==> src/rtl/reg_bank_if.sv <==
// ---------------------------------------------------------------------------
// reg_bank_if -- bus bundle between the MicroUAZ core and its register bank.
//
// Signals:
//   Mux_a_Reg  [7:0]  write data from the write-back multiplexer
//   i_WrEn            write request for the current cycle
//   i_WrAddr   [2:0]  destination register index
//   i_RdAddrX  [2:0]  source index for RX
//   i_RdAddrY  [2:0]  source index for RY
//   i_Clear           single-cycle request to zero the whole bank
//   RX, RY     [7:0]  read ports
//   o_R7       [7:0]  return-address register, always visible
//   o_Busy            high while the clear sequence runs
//
// Modports: master = core side (drives requests), slave = register bank.
// ---------------------------------------------------------------------------
interface reg_bank_if;
  logic [7:0] Mux_a_Reg;
  logic       i_WrEn;
  logic [2:0] i_WrAddr;
  logic [2:0] i_RdAddrX;
  logic [2:0] i_RdAddrY;
  logic       i_Clear;
  logic [7:0] RX;
  logic [7:0] RY;
  logic [7:0] o_R7;
  logic       o_Busy;

  modport master (
    output Mux_a_Reg, i_WrEn, i_WrAddr, i_RdAddrX, i_RdAddrY, i_Clear,
    input  RX, RY, o_R7, o_Busy
  );

  modport slave (
    input  Mux_a_Reg, i_WrEn, i_WrAddr, i_RdAddrX, i_RdAddrY, i_Clear,
    output RX, RY, o_R7, o_Busy
  );
endinterface

==> src/rtl/reg_bank.sv <==
// ---------------------------------------------------------------------------
// reg_bank -- eight-entry, 8-bit general-purpose register bank (MicroUAZ).
//
// Two combinational read ports (RX/RY), one write port fed by the write-back
// multiplexer, R7 exported directly, and a sequencer that zeroes the bank one
// register per cycle after a single-cycle i_Clear request.
//
// Ports:
//   i_Clk   clock, all state changes on the rising edge
//   i_Rst   synchronous, active-high reset (wins over every other input)
//   bus     reg_bank_if.slave (write/read/clear requests, RX/RY/o_R7/o_Busy)
//
// Build option:
//   REGBANK_BYPASS_EN  when defined, an accepted write is forwarded
//                      combinationally to RX/RY/o_R7 in the write cycle.
// ---------------------------------------------------------------------------
module reg_bank (
  input logic       i_Clk,
  input logic       i_Rst,
  reg_bank_if.slave bus
);

  typedef enum logic [0:0] {
    ST_IDLE  = 1'b0,
    ST_CLEAR = 1'b1
  } state_t;

  state_t     state_r;
  state_t     state_nxt_s;
  logic [2:0] clr_idx_r;
  logic       busy_r;
  logic       wr_acc_s;
  logic [7:0] regs_r [8];

  // A write lands only in IDLE and only when no clear request competes.
  assign wr_acc_s = (state_r == ST_IDLE) && bus.i_WrEn && !bus.i_Clear;

  // Next-state decode for the clear sequencer.
  always_comb begin
    state_nxt_s = state_r;
    case (state_r)
      ST_IDLE: begin
        if (bus.i_Clear) begin
          state_nxt_s = ST_CLEAR;
        end else begin
          state_nxt_s = ST_IDLE;
        end
      end
      ST_CLEAR: begin
        // The edge that zeroes R7 is the last one of the sequence.
        if (clr_idx_r == 3'd7) begin
          state_nxt_s = ST_IDLE;
        end else begin
          state_nxt_s = ST_CLEAR;
        end
      end
      default: state_nxt_s = ST_IDLE;
    endcase
  end

  // State register, clear-progress counter and registered busy flag.
  always_ff @(posedge i_Clk) begin
    if (i_Rst) begin
      state_r   <= ST_IDLE;
      clr_idx_r <= 3'd0;
      busy_r    <= 1'b0;
    end else begin
      state_r <= state_nxt_s;
      busy_r  <= (state_nxt_s == ST_CLEAR);
      // Counter wraps 7->0 on exit, so it is already 0 for the next sequence.
      if (state_r == ST_CLEAR) begin
        clr_idx_r <= clr_idx_r + 3'd1;
      end else begin
        clr_idx_r <= 3'd0;
      end
    end
  end

  // Register storage: reset, sequential clear, or an accepted write.
  always_ff @(posedge i_Clk) begin
    if (i_Rst) begin
      for (int i = 0; i < 8; i++) begin
        regs_r[i] <= 8'h00;
      end
    end else if (state_r == ST_CLEAR) begin
      regs_r[clr_idx_r] <= 8'h00;
    end else if (wr_acc_s) begin
      regs_r[bus.i_WrAddr] <= bus.Mux_a_Reg;
    end else begin
      regs_r <= regs_r;
    end
  end

  // Read ports; reads are never blocked, even mid-clear.
  always_comb begin
    bus.RX   = regs_r[bus.i_RdAddrX];
    bus.RY   = regs_r[bus.i_RdAddrY];
    bus.o_R7 = regs_r[7];
`ifdef REGBANK_BYPASS_EN
    // Forward only writes that will actually land; dropped writes never do.
    if (wr_acc_s && (bus.i_WrAddr == bus.i_RdAddrX)) begin
      bus.RX = bus.Mux_a_Reg;
    end else begin
      bus.RX = regs_r[bus.i_RdAddrX];
    end
    if (wr_acc_s && (bus.i_WrAddr == bus.i_RdAddrY)) begin
      bus.RY = bus.Mux_a_Reg;
    end else begin
      bus.RY = regs_r[bus.i_RdAddrY];
    end
    if (wr_acc_s && (bus.i_WrAddr == 3'd7)) begin
      bus.o_R7 = bus.Mux_a_Reg;
    end else begin
      bus.o_R7 = regs_r[7];
    end
`else
`endif
  end

  assign bus.o_Busy = busy_r;

endmodule

==> src/flat_wrapper.sv <==
// flat-port wrapper written by rule: the top's interface ports become plain ports
module reg_bank_flat 
  (i_Clk, i_Rst, bus_Mux_a_Reg, bus_i_WrEn, bus_i_WrAddr, bus_i_RdAddrX, bus_i_RdAddrY, bus_i_Clear, bus_RX, bus_RY, bus_o_R7, bus_o_Busy);
  reg_bank_if bus_i ();
  input logic i_Clk;
  input logic i_Rst;
  input wire logic [$bits(bus_i.Mux_a_Reg)-1:0] bus_Mux_a_Reg;
  input wire logic [$bits(bus_i.i_WrEn)-1:0] bus_i_WrEn;
  input wire logic [$bits(bus_i.i_WrAddr)-1:0] bus_i_WrAddr;
  input wire logic [$bits(bus_i.i_RdAddrX)-1:0] bus_i_RdAddrX;
  input wire logic [$bits(bus_i.i_RdAddrY)-1:0] bus_i_RdAddrY;
  input wire logic [$bits(bus_i.i_Clear)-1:0] bus_i_Clear;
  output wire logic [$bits(bus_i.RX)-1:0] bus_RX;
  output wire logic [$bits(bus_i.RY)-1:0] bus_RY;
  output wire logic [$bits(bus_i.o_R7)-1:0] bus_o_R7;
  output wire logic [$bits(bus_i.o_Busy)-1:0] bus_o_Busy;
  assign bus_i.Mux_a_Reg = bus_Mux_a_Reg;
  assign bus_i.i_WrEn = bus_i_WrEn;
  assign bus_i.i_WrAddr = bus_i_WrAddr;
  assign bus_i.i_RdAddrX = bus_i_RdAddrX;
  assign bus_i.i_RdAddrY = bus_i_RdAddrY;
  assign bus_i.i_Clear = bus_i_Clear;
  assign bus_RX = bus_i.RX;
  assign bus_RY = bus_i.RY;
  assign bus_o_R7 = bus_i.o_R7;
  assign bus_o_Busy = bus_i.o_Busy;
  reg_bank u_core (.i_Clk(i_Clk), .i_Rst(i_Rst), .bus(bus_i));
endmodule
==> config.mk <==
export PLATFORM = asap7
export DESIGN_NAME = reg_bank_flat
export DESIGN_NICKNAME = d
export VERILOG_FILES = /design/src/rtl/reg_bank_if.sv /design/src/rtl/reg_bank.sv /design/src/flat_wrapper.sv
export SDC_FILE = /design/constraint.sdc
export NUM_CORES = 1
export LEC_CHECK = 0
export ABC_AREA = 1
export BUFFER_PORTS_ARGS = -buffer_cell BUFx2_ASAP7_75t_R
export CORE_MARGIN = 1.5
export CORE_UTILIZATION = 30
export CORNER = TC
export DETAILED_ROUTE_END_ITERATION = 8
export HOLD_SLACK_MARGIN = 2.0
export PLACE_DENSITY = 0.46
export SETUP_SLACK_MARGIN = 5.0
export SLEW_MARGIN = 0
export SYNTH_ARGS = -nofsm -noshare
export SYNTH_HDL_FRONTEND = slang
export SYNTH_SLANG_ARGS = --single-unit
==> constraint.sdc <==
# times in ps, capacitances in fF
create_clock -name i_Clk -period 260 [get_ports i_Clk]
set_clock_uncertainty 5 [all_clocks]
set_input_delay 39 -clock i_Clk [delete_from_list [all_inputs] [get_ports i_Clk]]
set_output_delay 39 -clock i_Clk [all_outputs]
set_load 10 [all_outputs]
Word-level counts from Yosys, hierarchy flattened
Index checks and enable logic that the tools add are counted.
{ "classes": {"add_sub_neg": 1, "magnitude_cmp": 6, "n_eq_ne": 1, "mux": 16, "n_bitwise": 7, "reduce_logical": 7} }
{ "op_table": {"columns": ["operator", "count"], "rows": [
  ["2-to-1 mux 64 bit", 2],
  ["AND 64 bit", 1],
  ["bitwise mux 64 bit", 1],
  ["inverter 64 bit", 1],
  ["binary-select mux 8 bit (select 3 bit)", 2],
  ["demux 8 bit (select 3 bit)", 2],
  ["2-to-1 mux 8 bit", 6],
  ["greater-or-equal comparator 4 bit, second input constant", 4],
  ["inverter 3 -> 4 bit", 4],
  ["< comparator 4 x 1 -> 1 bit, second input constant", 2],
  ["logical AND 1 bit", 4],
  ["adder 3 x 1 -> 3 bit, second input constant", 1],
  ["== test 3 bit, second input constant", 1],
  ["2-to-1 mux 1 bit", 2],
  ["case mux 1 bit (2 select lines)", 1],
  ["nonzero test 2 bit", 1],
  ["OR reduction 2 bit", 1],
  ["logical NOT 1 bit", 1],
  ["inverter 1 bit", 1]
]} }
{ "word_totals": {"regBits": 68, "out_inout_bits": 25} }

Longest topological paths before layout
Gate-level depths: netlist of run 1.
{ "logic_depth": {"ltp_word": 8, "ltp_mapped": 7, "ltp_nobuf": 6} }

Worst setup path after synthesis of run 1
No wires, ideal clock.
{ "synth_timing": {"path_kind": "input to output", "from": "in bus_i_RdAddrX[1]", "to": "out bus_RX[5]", "arrival_time_ps": 214.5, "required_time_ps": 216.0, "path_slack_ps": 1.5, "path_stages": 7, "path_buffers": 2, "path_cell_list": "BUFx3 -> INVx3 -> BUFx2 -> AO21x1 -> AOI21x1 -> OAI21x1 -> NAND2x1"} }
{ "synth_via": {"elab_chain_cells": 4} }
{ "synth_rtl": {"columns": ["element", "line", "source"], "rows": [
  ["start: declaration", "flat_wrapper.sv:10", "input wire logic [$bits(bus_i.i_RdAddrX)-1:0] bus_i_RdAddrX;"],
  ["inverter 3 -> 4 bit (not written as such)", "reg_bank.sv:96", "bus.RX = regs_r[bus.i_RdAddrX];"],
  ["binary-select mux 8 bit (select 3 bit)", "reg_bank.sv:96", null],
  ["2-to-1 mux 8 bit (not written as such) (2 in series)", "reg_bank.sv:96", null],
  ["end: declaration", "flat_wrapper.sv:13", "output wire logic [$bits(bus_i.RX)-1:0] bus_RX;"]
]} }
Every way passes these cells. The select of a mux whose other input is x is not followed.

Worst setup path in the final report of run 1
{ "layout_timing": {"from": "reg u_core.regs_r[22] (netlist name)", "to": "out bus_RX[6]"} }
{ "layout_via": {"elab_chain_cells": 3} }
{ "layout_rtl": {"columns": ["element", "line", "source"], "rows": [
  ["start: declaration", "reg_bank.sv:33", "logic [7:0] regs_r [8];"],
  ["start signal: indexed assignment", "reg_bank.sv:88", "regs_r[bus.i_WrAddr] <= bus.Mux_a_Reg;"],
  ["start signal: assignment", "reg_bank.sv:90", "regs_r <= regs_r;"],
  ["binary-select mux 8 bit (select 3 bit)", "reg_bank.sv:96", null],
  ["2-to-1 mux 8 bit (not written as such) (2 in series)", "reg_bank.sv:96", null]
]} }
Every way passes these cells. The select of a mux whose other input is x is not followed.

==> results.toml, run 1 <==
[setup_path]
endpoint_kind = "primary output"
worstPathCellList = "AND2x2, AOI211x1, OAI21x1, NAND2x2, BUFx6f"
crit_path_max_incr_delay_ps = 67
crit_fanout = 3
path_class = "reg2out"
worstPathRequired_ps = 216
cp_top_family = "flip-flops"
crit_slowest_cell = "DFFHQNx1"
start_kind = "flip-flop"
path_buf_inv = 1
cp.arrival_ps = 241

[logic_synthesis]
ys_seq_area_frac = 0.2490
ys_ff_latch = 68
yosysWarnings = 1
ys_types = 23
synth_fp_nets = 640
synth_cells = 619
syn_area_um2 = 79.64
avgSynthCellArea_um2 = 0.1287

[timing]
max_freq_mhz = 3514
period_minus_slack_ps = 284.6
rsz0062_at_grt = "true"
hold_viol = 0
period_share = 1.094
relSlewSlack = 0.6408
slew_violations = 0
worst_slew_pin_slew_ps = 114.9
layout_setup_ws_ps = -24.55
setup_violations = 16

[power]
ir_drop_mv = 3.016
p_leak_uw = 0.07406
p_per_area_mw_per_mm2 = 8533
power_uw = 762.5

[grt]
grt_overflow = 0
grt_use_m4 = 0.01885
grt_pass1_vias = 5144
grt_usage = 0.06935
grt_max_degree = 33
grt_first_pass_wirelength_um = 3124
grt.m3_usage = 0.1259
m2_usage = 0.1809
grt-busiest-layer = "M2"

[die]
die_area_um2 = 372.2
rows = 59
die_w_um = 19.29
io_pins = 46
initial_core_util = 0.3076
die_y_um = 19.29
core_area_um2 = 258.9

[layout]
mostFrequentLayoutCells = "AOI21x1, NAND3x1, INVx1"
final_common_cell = "AOI21x1"
diodes = 0
drive_gt1_frac = 0.2432
fin_nets = 674
instances_no_fill = 776
syn2layout_area_growth_pct = 12.21
nFillCells = 1235

[clock_tree]
cts-buffers-inserted = 9
cts_tree = "built"
worstSkewPairLatency_ps = 63
clk_pin_slew_ps = 24
clock_path_buffers = 2
clock_sinks = 68
h-tree-depth = 3
cts-root-buf = "BUFx4"
cts-hold-fix-buffers = 0

[routing]
final_antenna_net_count = 0
drt_iter0_markers = 66
dr.pass1.iters = 4
vias_per_cell = 7.122
routed_wirelength_um = 2069
vias = 5527
wl_m2_um = 956
wl_m3_um = 939
dr_wl_m4_um = 145
drc = 0
wl_per_cell_um = 2.666

[hold_path]
hold_class = "in2reg"

[status]
outcome = "finished with violations"
failed_checks = "negative setup slack"

[place]
numPortBuffers = 45
place_hpwl_um = 1551
dp_slack_ps = 0.1408
dp_cells = 756
globalplace.congestion = 0.5514

[flow_run]
max_cap_violations = 0
==> through the flow <==
stage / setup TNS [ps] / instance area [um^2] / hold WS (ps) / utilization
after floorplan: 0 / 79.87 / 62.11 / -
after global placement: -2.640 / 85.79 / 70.60 / 0.3313
after detailed placement: 0 / 85.79 / 70.81 / 0.3313
after CTS: -371.6 / 89.04 / 13.21 / 0.3439
after global routing: -509.4 / 89.36 / 14.52 / 0.3451
final: -332.2 / 89.36 / 16.36 / 0.3451
==> kinds of logic (layout without fill, tap and decap cells) <==
logic type | count (synthesis) | in the layout | share of synthesized area
buffers and inverters | 139 | 178 | 0.1053
DFF | 68 | 68 | 0.2490
and+or+nand+nor | 207 | 207 | 0.3339
AOI/OAI and AO/OA | 205 | 205 | 0.3118
==> state kept, by name, indices dropped and copies added, names as in the netlist <==
signal	cells
u_core.bus.o_R7	8
u_core.regs_r	56
u_core.clr_idx_r	3
u_core.state_r	1
==> routing by layer <==
metal  up-vias  part of all wire
M5           0             0.014
M1        2126                 -
M2        3120              0.46
M4          30             0.070
M3         251              0.45
M7           -                 0
M6           0                 0
==> Yosys cell counts <==
cell type	instances	share of area
DFFHQNx1	68	0.25
BUFx6f	3	0.0055
NAND3x2	4	0.015
BUFx4f	2	0.0029
OR2x2	1	0.0011
NOR2x2	6	0.011
AOI21x1	100	0.15
AND3x1	2	0.0022
INVx1	74	0.041
OAI21x1	40	0.059
AND2x2	36	0.040
BUFx3	10	0.011
AO21x1	32	0.035
NOR3x1	2	0.0040
NAND3x1	96	0.19
BUFx2	44	0.040
INVx2	3	0.0022
OA21x2	1	0.0013
INVx3	3	0.0027
NOR2x1	8	0.0088
AOI211x1	32	0.070
NAND2x1	49	0.054
NAND2x2	3	0.0055
==> final cells by class <==
cell class	instances	area (um^2)	share of cell area
multi-input combinational	412	51.66	0.5781
sequential	68	19.84	0.2221
timing repair buffer	82	8.821	0.09871
inverter	80	3.630	0.04063
tap	118	3.441	0.03851
clock buffer	14	1.823	0.02039
clock inverter	2	0.1458	0.001632
==> what timing repair did <==
item / CTS / global route
setup buffers: 1 / 3
gates resized for setup: 50 / 0
setup endpoints to repair: 17 / 25
pin swaps: 22 / 18
==> final timing paths <==
check               startpoint                  to  slack [ps]  cells past startpoint
min                      i_Rst   u_core.regs_r[18]          16                      2
max reg2reg     u_core.state_r  u_core.bus.o_R7[6]          23                      6
min reg2reg  u_core.regs_r[60]   u_core.regs_r[60]          70                      3
max          u_core.regs_r[22]           bus_RX[6]         -25                      5
==> power breakdown <==
| part | switching, uW | internal (uW) | leakage (uW) | total (uW) |
|---|---|---|---|---|
| clock | 119 | 134 | 0.00252 | 253 |
| combinational | 131 | 62.6 | 0.0566 | 193 |
| sequential | 4.06 | 313 | 0.0150 | 317 |
| total | 253 | 509 | 0.0741 | 762 |
(Power assumes the default switching activity.)
==> inputs of run 2 (changes only) <==
--- a/config.mk
+++ b/config.mk
@@ -13,7 +13,7 @@
 export DETAILED_ROUTE_END_ITERATION = 8
 export HOLD_SLACK_MARGIN = 2.0
 export PLACE_DENSITY = 0.46
-export SETUP_SLACK_MARGIN = 5.0
+export SETUP_SLACK_MARGIN = 10.0
 export SLEW_MARGIN = 0
 export SYNTH_ARGS = -nofsm -noshare
 export SYNTH_HDL_FRONTEND = slang
==> run 2 against run 1 <==
  * The run still ends with negative setup slack unresolved
  * Hold slack worse by 7.7 ps
  * Flip-flop and latch count unchanged
  * Non-clock buffer count down 1
  * Sequential power hardly changed
  * Final area is 0.77% higher
  * Clock-buffer cell count shrank 2
  * Sequential share of layout area fell by 0.17 points
  * Worst setup slack better by 0.40 ps
  * Via count fell by 0.65%
  * Register-to-register slack worse by 4 ps
  * Global-route usage grew 0.16 points
  * Fmax grew 0.14%
  * Largest cell class unchanged
==> results.toml, run 2 (synthesis gave the netlist of run 1 again) <==
[status]
outcome = "finished with violations"
failed_checks = "negative setup slack"

[die]
die_area_um2 = 372.2
core_area_um2 = 258.9
initial_core_util = 0.3076
rows = 59
die_w_um = 19.29
io_pins = 46
die_y_um = 19.29

[power]
p_per_area_mw_per_mm2 = 8079
power_uw = 727.5
ir_drop_mv = 2.309
p_leak_uw = 0.07503

[layout]
largest_register_ffs = 56
final_common_cell = "AOI21x1"
finalInstanceArea_um2 = 90.05
drive_gt1_frac = 0.2637
fin_nets = 673
mostFrequentLayoutCells = "AOI21x1, NAND3x1, INVx1"
utilization = 0.3478
diodes = 0
instances_no_fill = 774
top_register = "u_core.regs_r"
syn2layout_area_growth_pct = 13.07

[timing]
setup_violations = 16
slew_violations = 0
hold_viol = 0
worst_slew_pin_slew_ps = 122.1
relSlewSlack = 0.6185
max_freq_mhz = 3519
rsz0062_at_grt = "true"
fin_tns_setup_ps = -328.2
period_minus_slack_ps = 284.2
layout_setup_ws_ps = -24.15
period_share = 1.093

[flow_run]
max_cap_violations = 0

[hold_path]
hold_start = "i_Rst"
hold_class = "in2reg"

[grt]
grt_pass1_vias = 5154
grt_overflow = 0
grt_usage = 0.07091
grt_first_pass_wirelength_um = 3157
grt_max_degree = 37

[routing]
vias_per_cell = 7.094
final_antenna_net_count = 0
drt_iter0_markers = 73
drc = 0
routed_wirelength_um = 2135
dr.pass1.iters = 4
wl_per_cell_um = 2.758
vias = 5491

[setup_path]
path_class = "reg2out"
crit_slowest_cell = "DFFHQNx1"
ff2ff_setup_slack_ps = 19
worstPathCellList = "AND2x2, AOI211x1, OAI21x1, NAND2x2, BUFx6f"
cp.arrival_ps = 240
start_kind = "flip-flop"
r2r_start = "u_core.state_r"
crit_fanout = 3
endpoint_kind = "primary output"
crit_path_max_incr_delay_ps = 69
worstPathRequired_ps = 216
cp-startpoint = "u_core.regs_r[19]"

[clock_tree]
clock_sinks = 68
clock_path_buffers = 2
clk_pin_slew_ps = 24
h-tree-depth = 3
cts-root-buf = "BUFx4"
worstSkewPairLatency_ps = 64
cts_tree = "built"
cts-buffers-inserted = 9

[place]
numPortBuffers = 45
place_area_um2 = 86.12
place_hpwl_um = 1539
dp_cells = 753
globalplace.congestion = 0.5561
-- run 2: cell count changes in the layout (fill, tap and decap cells not counted), sizes merged --
cell | previous run | this run
BUF | 96 | 93
INV | 82 | 83
-- run 2: stage by stage --
stage               hold WS [ps]  worst slack (ps)
detailed placement         62.74            -3.159
global placement           61.79            -2.409
global route               5.244            -33.01
finish                     8.648            -24.15
floorplan                  62.11             12.27
CTS                        5.430            -24.28
-- run 2: repair_timing --
item	CTS	global route
setup buffers	3	1
setup endpoints to repair	24	37
gates resized for setup	50	12
hold buffers	1	0
pin swaps	36	3
hold endpoints to repair	6	0
gates cloned	0	1
-- run 2: per-layer routing --
layer	global-route usage	vias to the layer above	wire, um	share of wire
M7	0	-	0	0
M6	0	0	0	0
M5	0.01723	0	42	0.020
M4	0.01569	40	150	0.070
M3	0.1295	259	973	0.46
M2	0.1839	3070	968	0.45
M1	-	2122	-	-
-- run 2: worst paths after layout --
kind	depth (start not counted)	to
worst min register to register	3	u_core.regs_r[61]
worst max-delay path	5	bus_RY[3]
worst max register to register	7	u_core.regs_r[30]
worst min-delay path	3	u_core.regs_r[32]
-- run 2: area by class of cell --
| cell class | count | area [um^2] |
|---|---|---|
| Tap cell | 118 | 3.441 |
| Clock inverter | 3 | 0.2479 |
| Clock buffer | 12 | 1.312 |
| Fill cell | 1230 | 168.9 |
| Sequential cell | 68 | 19.84 |
| Timing Repair Buffer | 81 | 8.923 |
| Inverter | 80 | 3.660 |
| Multi-Input combinational cell | 412 | 52.62 |
-- run 2: report_power, final --
part	leakage [uW]	internal, uW	switching [uW]	total, uW
registers	0.0150	313	4.19	317
logic	0.0582	64.1	134	198
clock network	0.00187	94.4	118	212
-- run 2: critical path, delay by kind of cell (launching register included) --
family	cells	cell delay (ps)
AO/OA/AOI/OAI	2	35
buffers and inverters	1	24
flip-flops	1	69
AND/OR/NAND/NOR	2	46
==> inputs of run 3 (changes only) <==
--- a/config.mk
+++ b/config.mk
@@ -13,6 +13,7 @@
 export DETAILED_ROUTE_END_ITERATION = 8
 export HOLD_SLACK_MARGIN = 2.0
 export PLACE_DENSITY = 0.46
+export RECOVER_POWER = 50
 export SETUP_SLACK_MARGIN = 10.0
 export SLEW_MARGIN = 0
 export SYNTH_ARGS = -nofsm -noshare
==> run 3 against run 2 <==
  * The flow still finishes with violations (negative setup slack)
  * Critical path depth unchanged
  * Largest cell class unchanged
  * Non-clock buffer count unchanged
  * Final cell count unchanged
  * First-iteration DRC count up 5.5%
  * Final area down 0.37%
  * Hold slack about the same
==> results.toml, run 3 (synthesis gave the netlist of run 1 again) <==
[status]
outcome = "finished with violations"
failed_checks = "negative setup slack"

[setup_path]
worstPathCellList = "AND2x2, AOI211x1, OAI21x1, NAND2x2, BUFx6f"
crit_path_max_incr_delay_ps = 69
start_kind = "flip-flop"
ff2ff_setup_slack_ps = -5
cp.arrival_ps = 240
crit_fanout = 3
crit_slowest_cell = "DFFHQNx1"
path_class = "reg2out"
worstPathRequired_ps = 216
endpoint_kind = "primary output"

[timing]
period_share = 1.093
relSlewSlack = 0.6206
rsz0062_at_grt = "true"
worst_hold_slack_ps = 8.665
hold_viol = 0
layout_setup_ws_ps = -24.13
max_freq_mhz = 3519
period_minus_slack_ps = 284.1
worst_slew_pin_slew_ps = 121.4
setup_violations = 31
slew_violations = 0

[layout]
largest_register_ffs = 56
final_common_cell = "AOI21x1"
drive_gt1_frac = 0.2607
fin_nets = 673
nFillCells = 1233
top_register = "u_core.regs_r"
mostFrequentLayoutCells = "AOI21x1, NAND3x1, INVx1"
diodes = 0
syn2layout_area_growth_pct = 12.65

[grt]
grt_first_pass_wirelength_um = 3157
grt_pass1_vias = 5154
grt-busiest-layer = "M2"
grt_use_m4 = 0.01569
grt_max_degree = 37
grt_usage = 0.07091
grt_overflow = 0
m2_usage = 0.1839
grt.m3_usage = 0.1295

[place]
place_hpwl_um = 1539
dp_slack_ps = -3.159
globalplace.congestion = 0.5561
numPortBuffers = 45

[hold_path]
hold_class = "in2reg"

[die]
die_w_um = 19.29
rows = 59
die_y_um = 19.29
die_area_um2 = 372.2
io_pins = 46
initial_core_util = 0.3076
core_area_um2 = 258.9

[clock_tree]
clock_sinks = 68
h-tree-depth = 3
clk_pin_slew_ps = 24
cts-buffers-inserted = 9
cts_tree = "built"
cts-root-buf = "BUFx4"
worstSkewPairLatency_ps = 64
clock_path_buffers = 2

[routing]
drc = 0
final_antenna_net_count = 0
dr.pass1.iters = 4
drt_iter0_markers = 77
routed_wirelength_um = 2134
vias_per_cell = 7.101
wl_per_cell_um = 2.757
vias = 5496

[power]
pwr-share-comb = 0.271
seq_power_share = 0.436
p_leak_uw = 0.07431
p_clk_frac = 0.292
p_per_area_mw_per_mm2 = 8088
swShare = 0.3521
switching_power_uw = 255.5
power_uw = 725.6
p_int_uw = 470.0
ir_drop_mv = 2.309

[flow_run]
max_cap_violations = 0
[run 3: changes by cell type in the layout (fill, tap and decap cells not counted)]
cell,change
BUFx10,+1
BUFx16f,-1
BUFx2,+3
BUFx3,-2
BUFx6f,-1
NAND2x1,+1
NAND2x2,-1
NOR2x1,+1
NOR2x2,-1
[run 3: area by class of cell]
type,count,area [um^2],share of cell area
clock inverters,3,0.2479,0.002763
well taps,118,3.441,0.03836
inverters,80,3.660,0.04079
multi-input cells,412,52.50,0.5852
repair buffers,81,8.704,0.09703
flip-flops and latches,68,19.84,0.2212
clock buffers,12,1.312,0.01463
[run 3: routing by layer]
layer	share of wire	wire, um
M2	0.45	968
M3	0.46	972
M4	0.071	151
M5	0.020	42
M6	0	0
M7	0	0
[run 3: worst paths after layout]
path	startpoint	endpoint	depth (start not counted)
setup / recovery	u_core.regs_r[19]	bus_RY[3]	5
hold / removal	i_Rst	u_core.regs_r[32]	3
setup reg to reg	u_core.state_r	u_core.regs_r[61]	6
hold reg to reg	u_core.regs_r[60]	u_core.regs_r[60]	3
[run 3: power by group through the flow]
stage	Sequential [uW]	Clock, uW	Combinational, uW
after floorplan	329	0	152
after global placement	330	0	185
after detailed placement	330	0	186
after CTS	317	216	198
after global routing	317	224	204
final	317	212	197
[run 3: critical path, delay by kind of cell (launching register included)]
kind	cells	cell delay (ps)
flip-flops	1	69
buffers and inverters	1	24
AND/OR/NAND/NOR	2	46
AO/OA/AOI/OAI	2	35
[run 3: stage by stage]
| stage | cell area [um^2] | TNS [ps] | cells | util |
|---|---|---|---|---|
| global route | 89.71 | -880.2 | 774 | 0.3465 |
| CTS | 89.22 | -357.4 | 772 | 0.3446 |
| floorplan | 80.58 | 0 | 619 | - |
| global placement | 86.12 | -2.970 | 753 | 0.3326 |
| detailed placement | 86.12 | -7.044 | 753 | 0.3326 |
| finish | 89.71 | -351.9 | 774 | 0.3465 |
[run 3: timing repair]
item	in CTS	in global routing
hold endpoints to repair	6	0
pin swaps	36	3
gates cloned	0	1
setup buffers	3	1
resized for setup	50	12
hold buffers	1	0
endpoints found under the setup margin	24	37
